[src/rtl/stall_ctrl_pkg.sv]
// Shared stall-bus encodings, FSM states and helpers for the pipeline stall controller.
package stall_ctrl_pkg;

  localparam int   STALL_BUS = 4;
  localparam logic STOP      = 1'b1;
  localparam logic NOSTOP    = 1'b0;

  typedef logic [STALL_BUS-1:0] stall_t;

  // Bit order: [3] EXE/MEM, [2] ID/EXE, [1] IF/ID, [0] PC
  localparam stall_t STALL_NONE    = {4{NOSTOP}};
  localparam stall_t STALL_LOADUSE = {NOSTOP, STOP, STOP, STOP};
  localparam stall_t STALL_DIV     = {4{STOP}};

  typedef enum logic {
    IDLE    = 1'b0,
    DIV_RUN = 1'b1
  } state_e;

  function automatic stall_t id_stall(input logic req);
    return req ? STALL_LOADUSE : STALL_NONE;
  endfunction

endpackage

[src/rtl/stall_ctrl_if.sv]
// Request/response bundle between the pipeline stages, the divider and the stall controller.
interface stall_ctrl_if
  import stall_ctrl_pkg::*;
#(
  parameter int STALL_W = STALL_BUS,
  parameter int CNT_W   = 32
);
  logic               stallreq_id;
  logic               exe_div_req;
  logic               div_ready;
  logic               flush_req;
  logic [STALL_W-1:0] stall;
  logic               div_start;
  logic               div_cancel;
  logic               flush;
  logic               div_timeout;
  logic [CNT_W-1:0]   stall_cycles;

  modport master (
    output stallreq_id, exe_div_req, div_ready, flush_req,
    input  stall, div_start, div_cancel, flush, div_timeout, stall_cycles
  );

  modport slave (
    input  stallreq_id, exe_div_req, div_ready, flush_req,
    output stall, div_start, div_cancel, flush, div_timeout, stall_cycles
  );
endinterface

[src/rtl/stall_ctrl_sat_counter.sv]
// Saturating up-counter: counts enabled cycles and holds at all-ones instead of wrapping.
module stall_ctrl_sat_counter #(
  parameter int CNT_W = 32
) (
  input  logic             clk,
  input  logic             rst_n,
  input  logic             en,
  output logic [CNT_W-1:0] count
);

  always_ff @(posedge clk or negedge rst_n) begin
    if (!rst_n) begin
      count <= '0;
    end else if (en && (count != {CNT_W{1'b1}})) begin
      count <= count + CNT_W'(1);
    end
  end

endmodule

[src/rtl/stall_ctrl.sv]
// Pipeline stall/flush controller: merges load-use and divider stalls, sequences the divider
// handshake and aborts divides on exception or timeout. Stall outputs are combinational.
module stall_ctrl
  import stall_ctrl_pkg::*;
#(
  parameter int STALL_W     = STALL_BUS,
  parameter int DIV_TIMEOUT = 64,
  parameter int CNT_W       = 32
) (
  input  logic        cpu_clk_50M,
  input  logic        cpu_rst_n,
  stall_ctrl_if.slave bus
);

  localparam int                DCNT_W    = (DIV_TIMEOUT > 2) ? $clog2(DIV_TIMEOUT) : 1;
  localparam logic [DCNT_W-1:0] DCNT_LAST = DCNT_W'(DIV_TIMEOUT - 1);

  state_e            state;
  state_e            state_nxt;
  logic [DCNT_W-1:0] div_cnt;
  stall_t            stall_nxt;
  logic              start;
  logic              cancel;
  logic              cnt_inc;
  logic              timeout_hit;
  logic              timeout_flag;

  // Outputs are held at their idle values while reset is asserted so the divider,
  // which shares this reset, never sees a start or cancel pulse during reset.
  always_comb begin
    state_nxt   = state;
    stall_nxt   = STALL_NONE;
    start       = 1'b0;
    cancel      = 1'b0;
    cnt_inc     = 1'b0;
    timeout_hit = 1'b0;
    if (cpu_rst_n) begin
      if (bus.flush_req) begin
        if (state == DIV_RUN) begin
          cancel    = 1'b1;
          state_nxt = IDLE;
        end
      end else begin
        case (state)
          IDLE: begin
            if (bus.exe_div_req) begin
              start     = 1'b1;
              stall_nxt = STALL_DIV;
              state_nxt = DIV_RUN;
            end else begin
              stall_nxt = id_stall(bus.stallreq_id);
            end
          end
          default: begin
            if (bus.div_ready) begin
              stall_nxt = id_stall(bus.stallreq_id);
              state_nxt = IDLE;
            end else if (div_cnt == DCNT_LAST) begin
              cancel      = 1'b1;
              timeout_hit = 1'b1;
              stall_nxt   = id_stall(bus.stallreq_id);
              state_nxt   = IDLE;
            end else begin
              stall_nxt = STALL_DIV;
              cnt_inc   = 1'b1;
            end
          end
        endcase
      end
    end
  end

  always_ff @(posedge cpu_clk_50M or negedge cpu_rst_n) begin
    if (!cpu_rst_n) begin
      state        <= IDLE;
      div_cnt      <= '0;
      timeout_flag <= 1'b0;
    end else begin
      state <= state_nxt;
      if (start) begin
        div_cnt <= '0;
      end else if (cnt_inc) begin
        div_cnt <= div_cnt + DCNT_W'(1);
      end
      if (timeout_hit) begin
        timeout_flag <= 1'b1;
      end
    end
  end

  stall_ctrl_sat_counter #(
    .CNT_W (CNT_W)
  ) u_stall_cnt (
    .clk   (cpu_clk_50M),
    .rst_n (cpu_rst_n),
    .en    (stall_nxt != STALL_NONE),
    .count (bus.stall_cycles)
  );

  assign bus.stall       = STALL_W'(stall_nxt);
  assign bus.div_start   = start;
  assign bus.div_cancel  = cancel;
  assign bus.flush       = bus.flush_req & cpu_rst_n;
  assign bus.div_timeout = timeout_flag;

endmodule
[src/flat_wrapper.sv]
// flat-port wrapper written by rule: the top's interface ports become plain ports
module stall_ctrl_flat import stall_ctrl_pkg::*;
#(
  parameter int STALL_W     = STALL_BUS,
  parameter int DIV_TIMEOUT = 64,
  parameter int CNT_W       = 32
)
  (cpu_clk_50M, cpu_rst_n, bus_stallreq_id, bus_exe_div_req, bus_div_ready, bus_flush_req, bus_stall, bus_div_start, bus_div_cancel, bus_flush, bus_div_timeout, bus_stall_cycles);
  stall_ctrl_if #(.STALL_W(STALL_W), .CNT_W(CNT_W)) bus_i ();
  input  logic cpu_clk_50M;
  input  logic cpu_rst_n;
  input wire logic [$bits(bus_i.stallreq_id)-1:0] bus_stallreq_id;
  input wire logic [$bits(bus_i.exe_div_req)-1:0] bus_exe_div_req;
  input wire logic [$bits(bus_i.div_ready)-1:0] bus_div_ready;
  input wire logic [$bits(bus_i.flush_req)-1:0] bus_flush_req;
  output wire logic [$bits(bus_i.stall)-1:0] bus_stall;
  output wire logic [$bits(bus_i.div_start)-1:0] bus_div_start;
  output wire logic [$bits(bus_i.div_cancel)-1:0] bus_div_cancel;
  output wire logic [$bits(bus_i.flush)-1:0] bus_flush;
  output wire logic [$bits(bus_i.div_timeout)-1:0] bus_div_timeout;
  output wire logic [$bits(bus_i.stall_cycles)-1:0] bus_stall_cycles;
  assign bus_i.stallreq_id = bus_stallreq_id;
  assign bus_i.exe_div_req = bus_exe_div_req;
  assign bus_i.div_ready = bus_div_ready;
  assign bus_i.flush_req = bus_flush_req;
  assign bus_stall = bus_i.stall;
  assign bus_div_start = bus_i.div_start;
  assign bus_div_cancel = bus_i.div_cancel;
  assign bus_flush = bus_i.flush;
  assign bus_div_timeout = bus_i.div_timeout;
  assign bus_stall_cycles = bus_i.stall_cycles;
  stall_ctrl #(.STALL_W(STALL_W), .DIV_TIMEOUT(DIV_TIMEOUT), .CNT_W(CNT_W)) u_core (.cpu_clk_50M(cpu_clk_50M), .cpu_rst_n(cpu_rst_n), .bus(bus_i));
endmodule
[config.mk]
export PLATFORM = ihp-sg13g2
export DESIGN_NAME = stall_ctrl_flat
export DESIGN_NICKNAME = d
export VERILOG_FILES = /design/src/rtl/stall_ctrl_pkg.sv /design/src/rtl/stall_ctrl_if.sv /design/src/rtl/stall_ctrl_sat_counter.sv /design/src/rtl/stall_ctrl.sv /design/src/flat_wrapper.sv
export SDC_FILE = /design/constraint.sdc
export NUM_CORES = 1
export LEC_CHECK = 0
export ABC_AREA = 1
export ABC_CLOCK_PERIOD_IN_PS = 2400
export BUFFER_PORTS_ARGS = -buffer_cell sg13g2_buf_2
export CAP_MARGIN = 15
export CELL_PAD_IN_SITES_DETAIL_PLACEMENT = 1
export CELL_PAD_IN_SITES_GLOBAL_PLACEMENT = 1
export CORE_AREA = 25 25 121 124
export CTS_CLUSTER_SIZE = 7
export DETAILED_ROUTE_END_ITERATION = 7
export DIE_AREA = 0 0 146 149
export PLACE_DENSITY_LB_ADDON = 0.1
export SLEW_MARGIN = 20
export SYNTH_ARGS = -nofsm -noshare
export SYNTH_HDL_FRONTEND = slang
export SYNTH_SLANG_ARGS = --single-unit
[constraint.sdc]
create_clock -name cpu_clk_50M -period 2.4 [get_ports cpu_clk_50M]
set_input_delay 0.12 -clock cpu_clk_50M [delete_from_list [all_inputs] [get_ports cpu_clk_50M]]
set_output_delay 0.12 -clock cpu_clk_50M [all_outputs]
set_load 0.02 [all_outputs]
==> flow_summary_export.csv, run 1 <==
group,metric,value,unit
run_status,status,"finished clean",
drt,dr.pass1.iters,4,
synth,synth_cell_types,21,
timing,setup_viol,0,
layout,final_common_cell,"nand2_1",
synth,syn-num-nets,263,
global_route,grtUsagemetal2,13.6,%
critical_path,cpPeakStageDelay,0.22,ns
floorplan,dieArea,21800,um^2
placed_design,place_hpwl,6.45,mm
floorplan,die_w,146,um
timing,final.setup.tns,0,ns
floorplan,ioPinCount,46,
global_route,grt_pass1_wl,12.7,mm
clocking,htree_levels,3,
timing,finalCritPeriodShare,92.7,%
drt,first_iter_violations,84,
pwr,power_frac_comb,12.8,%
pwr,ir_worst_vdd,2.18,mV
synth,ys_seq_area_share,51.3,%
global_route,globalRoutemetal3Util,8.32,%
timing,finalHoldViolations,0,
drt,num_vias,1830,
clocking,clkLatencyLatePin,0.23,ns
placed_design,port_buffers,45,
layout,fin_nets,336,
global_route,grt_start_max_net_pins,9,
pwr,p_sw,305,uW
critical_path,critPathKind,"flop to flop",
clocking,clockBufferDepth,2,
pwr,clockPowerShare,18.9,%
drt,drt.antenna.violating_nets,0,
layout,layoutNonFillerInstCount,328,
timing,period_needed,2.22,ns
global_route,track_usage,5.31,%
synth,yosys_warnings,1,
flow_run,drv_cap,0,
pwr,p_leak,272,nW
floorplan,start_util,42.3,%
synth,yosys_register_bits,40,
synth,syn-cell-area,3820,um^2
timing,slew_headroom,90.8,%
layout,nFillCells,648,
pwr,seqPwrFrac,68.3,%
critical_path,worst_setup_path_end_kind,"flop",
pwr,netSwitchingFraction,20.0,%
min_path,min_from,"bus_div_ready",
drt,avgRoutedWirePerCell,24.8,um
layout,diodes,0,
global_route,overflow,0,
critical_path,startpoint,"u_core.u_stall_cnt.count[1]",
global_route,grt_busiest_layer,"Metal2",
timing,fmax,0.450,GHz
placed_design,place_ws,0.103,ns
placed_design,place_inst,314,
critical_path,cp_cell_sequence,"nand3_1 > nor3_2 > nand4_1 > nor3_2 > nand4_1 > buf_2 > nor3_2 > nand4_1 > nor3_2 > nand4_1 > buf_2 > nand2_2 > buf_1 > nand2_1 > nand2_1",
global_route,grt_pass1_vias,1984,
timing,drv_fanout,0,
drt,routed_wl,8.14,mm
timing,hold_ws,0.144,ns
global_route,grt_antenna_before_repair,0,
global_route,grt_use_metal4,0,%
clocking,hold_buffers,0,
synth,syn_avg_cell_area,14.9,um^2
critical_path,crit_path_top_delay_cell,"dfrbpq_1",
clocking,cts_sinks,40,
critical_path,critical_path_required,2.51,ns
layout,layout_common_cells,"nand2_1 (56), buf_2 (52), dfrbpq_1 (40)",
clocking,cts_made_buffers,9,
timing,slew_violations,0,
placed_design,place_congestion,0.503,
drt,vias_per_cell,5.58,
timing,finalClockSkew,0.00325,ns
clocking,cts-root-buf,"buf_4",
layout,area_growth,17.0,%
layout,finalInstanceArea,4470,um^2
clocking,cts_tree,"built",
floorplan,core_area,9030,um^2
min_path,hp-class,"input port to flop",
timing,worst_pin_slew,0.231,ns
pwr,power_density,342,nW/um^2
floorplan,rows,25,
critical_path,worstPathMaxFanout,6,
critical_path,worst_setup_path_start_kind,"flop",
timing,postLayoutSetupSlackWorst,0.176,ns
synth,synthCells,257,
floorplan,die_height,149,um
critical_path,crit_arrival,2.34,ns
drt,drc,0,
critical_path,reg2reg_from,"u_core.u_stall_cnt.count[1]",
pwr,p_int,1.22,mW
layout,drive_gt1_share,20.4,%
floorplan,nWellTaps,0,
clocking,path_clk_slew,0.04,ns
placed_design,placed_area,4290,um^2
-- cell families after synthesis --
group,share of synthesized area (%)
flops,51.3
buf+inv,6.98
compound gates,6.89
xor+xnor,5.70
simple gates,29.1
-- power by group through the flow --
stage | combinational, mW | sequential, mW | clock, mW
floorplan | 0.0957 | 1.07 | 0
global placement | 0.193 | 1.05 | 0
detailed placement | 0.198 | 1.05 | 0
CTS | 0.201 | 1.04 | 0.297
global route | 0.223 | 1.05 | 0.323
finish | 0.196 | 1.04 | 0.289
-- synth_stat cells --
library cell	number	area (um^2)
a21oi_1	17	154
nor3_1	8	72.6
xnor2_1	15	218
a21o_1	1	12.7
and2_1	1	9.07
nand2_2	1	10.9
buf_4	2	29.0
dfrbpq_1	40	1960
nor2b_1	13	118
nand4_1	5	54.4
buf_1	5	36.3
buf_2	1	9.07
nand3_1	20	181
buf_8	1	23.6
nor3_2	4	65.3
inv_1	31	169
nor2_1	23	167
nand2b_1	3	27.2
o21ai_1	7	63.5
a22oi_1	3	32.5
nand2_1	56	406
-- per-stage QoR --
step	util, %	power (mW)
finish	49.5	1.53
global placement	47.5	1.24
global route	49.5	1.59
CTS	49.0	1.54
floorplan	-	1.17
detailed placement	47.5	1.25
-- final timing paths --
kind / end / slack [ns] / cells past startpoint
min in group asynchronous: u_core.bus.div_timeout / 0.30 / 2
max in group asynchronous: u_core.u_stall_cnt.count[20] / 1.54 / 4
setup / recovery: u_core.u_stall_cnt.count[24] / 0.18 / 15
hold / removal: u_core.div_cnt[5] / 0.14 / 4
hold reg to reg: u_core.bus.div_timeout / 0.29 / 1
setup reg to reg: u_core.u_stall_cnt.count[24] / 0.18 / 15
-- flip-flops by register name, indices dropped and copies added (netlist names) --
| signal | cells |
|---|---|
| u_core.div_cnt | 6 |
| u_core.state | 1 |
| u_core.bus.div_timeout | 1 |
| u_core.u_stall_cnt.count | 32 |
-- metal layers --
metal	up-vias	wire (um)
Metal1	994	-
Metal2	826	4410
Metal3	10	3680
Metal4	0	39
Metal5	-	0
-- worst max-delay path: cells and delay by family, from the launching register on --
kind,cells,cell delay (ns)
and+or+nand+nor,12,1.47
DFF,1,0.22
buffers and inverters,3,0.41
-- final cells by class --
cell class                      instances  area, um^2  share of cell area, %
Inverter                               31         169                   3.78
Clock buffer                            9         131                   2.92
Multi-Input combinational cell        177        1600                   35.8
Timing Repair Buffer                   71         610                   13.6
Sequential cell                        40        1960                   43.9
-- repair_timing --
item	4_1_cts	5_1_grt
gates resized for setup	0	2
endpoints found under the setup margin	0	32
setup buffers	0	5
(Power assumes the default switching activity.)
==> run 2, diff against run 1 <==
CORE_AREA = 25 25 123 126   (was 25 25 121 124)
DIE_AREA = 0 0 148 151   (was 0 0 146 149)
SYNTH_HIERARCHICAL = 1   (was default)
==> flow_summary_export.csv, run 2 <==
group,metric,value,unit
drt,first_iter_violations,93,
timing,hold_ws,0.109,ns
synth,syn-num-nets,278,
layout,area_growth,15.1,%
timing,finalHoldViolations,0,
synth,yosys_warnings,5,
layout,largest_register_ffs,32,
global_route,grt_antenna_before_repair,0,
clocking,clkLatencyLatePin,0.22,ns
timing,final.setup.tns,0,ns
clocking,htree_levels,3,
clocking,hold_buffers,0,
floorplan,start_util,41.8,%
critical_path,worst_setup_path_start_kind,"flop",
critical_path,worstPathMaxFanout,8,
drt,num_vias,1888,
timing,drv_fanout,0,
synth,synthFlopType,"dfrbpq_1",
floorplan,dieArea,22300,um^2
critical_path,worst_setup_path_end_kind,"flop",
drt,drt.antenna.violating_nets,0,
floorplan,core_area,9580,um^2
timing,slew_headroom,90.9,%
synth,synth_area_leaders,"dfrbpq_1 (49%), nand2_1 (11%), nand3_1 (6.3%), xnor2_1 (4.7%), a21oi_1 (4.1%)",
synth,synth_cell_types,25,
timing,slew_violations,0,
synth,synth_largest_area_cell,"dfrbpq_1",
layout,top_regs,"u_core/u_stall_cnt/count (32), u_core/div_cnt (6)",
layout,layout_common_cells,"nand2_1 (62), buf_2 (45), dfrbpq_1 (40)",
clocking,cts_sinks,40,
timing,fmax,0.468,GHz
layout,final_common_cell,"nand2_1",
clocking,post-cts-setup-buffers,0,
synth,synthCells,272,
layout,multi_input_area,1770,um^2
synth,ys_seq_area_share,49.0,%
floorplan,ioPinCount,46,
placed_design,place_congestion,0.494,
synth,yosys_register_bits,40,
drt,dr_wl_metal3,3.37,mm
floorplan,die_height,151,um
drt,drc,0,
pwr,power_density,316,nW/um^2
min_path,hp-class,"input port to flop",
drt,metal2_length,4.82,mm
floorplan,die_w,148,um
synth,syn_avg_cell_area,14.7,um^2
synth,syn-cell-area,4000,um^2
timing,setup_viol,0,
clocking,clockBufferDepth,2,
synth,yosysMostFrequentCell,"nand2_1",
layout,diodes,0,
global_route,grt_pass1_wl,13.4,mm
run_status,status,"finished clean",
layout,drive_gt1_share,20.1,%
drt,routed_wl,8.28,mm
drt,metal4_length,86,um
layout,seq_area,1960,um^2
critical_path,crit_arrival,2.24,ns
clocking,cts_made_buffers,9,
clocking,cts_tree,"built",
layout,nFillCells,698,
critical_path,critPathKind,"flop to flop",
critical_path,critical_path_required,2.50,ns
layout,fin_nets,347,
placed_design,port_buffers,45,
global_route,grt_start_max_net_pins,9,
pwr,p_total,1.46,mW
floorplan,rows,26,
global_route,track_usage,5.44,%
timing,finalCritPeriodShare,89.1,%
timing,finalClockSkew,0.00626,ns
layout,regMostFlops,"u_core/u_stall_cnt/count",
timing,period_needed,2.14,ns
drt,vias_per_cell,5.57,
floorplan,nWellTaps,0,
synth,yosysTopAreaCellShare,49.0,%
synth,synth_top_cells_by_count,"nand2_1 (62), dfrbpq_1 (40), inv_1 (30)",
global_route,overflow,0,
flow_run,drv_cap,0,
clocking,cts-root-buf,"buf_4",
clocking,ctsResizeCount,0,
timing,worst_pin_slew,0.228,ns
pwr,p_leak,295,nW
clocking,path_clk_slew,0.04,ns
drt,avgRoutedWirePerCell,24.4,um
global_route,grt_pass1_vias,2090,
placed_design,place_hpwl,6.66,mm
pwr,ir_worst_vdd,3.34,mV
drt,dr.pass1.iters,4,
-- run 2: cell types whose count changed in the layout (fill, tap and decap cells not counted), moves of 3 or more --
| cell | delta |
|---|---|
| nor2_1 | -11 |
| buf_1 | +3 |
| nand2_1 | +6 |
| buf_2 | -7 |
| xor2_1 | +4 |
| nand3_1 | +8 |
| a22oi_1 | -3 |
| nand2_2 | +5 |
-- run 2: final cells by class --
cell class / instances / share of cell area, %
timing repair buffer: 68 / 12.6
clock buffer: 9 / 2.84
sequential: 40 / 42.5
multi-input combinational: 192 / 38.4
inverter: 30 / 3.54
-- run 2: path summary, 6_finish.rpt --
kind	start	to	slack, ns	depth (start not counted)
worst max-delay path	u_core/u_stall_cnt/count[0]	u_core/u_stall_cnt/count[10]	0.26	14
worst min-delay path	cpu_rst_n	u_core/state	0.11	2
worst max register to register	u_core/u_stall_cnt/count[0]	u_core/u_stall_cnt/count[10]	0.26	14
worst min register to register	u_core/bus.div_timeout	u_core/bus.div_timeout	0.29	1
max in group asynchronous	cpu_rst_n	u_core/u_stall_cnt/count[0]	1.71	3
min in group asynchronous	cpu_rst_n	u_core/state	0.13	1
-- run 2: cell families after synthesis --
logic type / Yosys count / synth area share [%]
compound gates: 23 / 5.22
xor+xnor: 17 / 6.17
buf+inv: 40 / 6.76
flops: 40 / 49.0
simple gates: 152 / 32.9
-- run 2: power by group --
| group | switching, mW | internal, mW |
|---|---|---|
| Clock | 0.147 | 0.137 |
| Combinational | 0.102 | 0.0697 |
| Sequential | 0.0328 | 0.968 |
| Total | 0.281 | 1.18 |
-- run 2: per-stage QoR --
stage          util (%)  instances  setup slack (ns)  instance area [um^2]
5_1_grt            48.1        339          -0.00512                  4610
2_1_floorplan         -        272             0.438                  4000
4_1_cts            47.9        336             0.176                  4580
6_report           48.1        339             0.262                  4610
3_5_place_dp       46.5        327             0.189                  4450
3_3_place_gp       46.5        327             0.342                  4450
-- run 2: worst max-delay path, stage by stage (launching register included) --
cell and delay, ns:
dfrbpq_1 0.22, nand2_2 0.09, nor3_2 0.15, nand4_1 0.24
nor3_2 0.11, nand3_1 0.12, nor3_2 0.11, nand3_1 0.14
nor3_2 0.10, nand4_1 0.16, buf_1 0.17, buf_4 0.11
buf_1 0.14, nand2_1 0.06, nor2b_1 0.10
-- run 2: routing by layer --
layer   share of wire, %  up-vias  GRT usage [%]
Metal1                 -     1043              -
Metal2                58      837           14.2
Metal3                41        8           8.22
Metal4               1.0        0          0.106
Metal5                 0        -              0
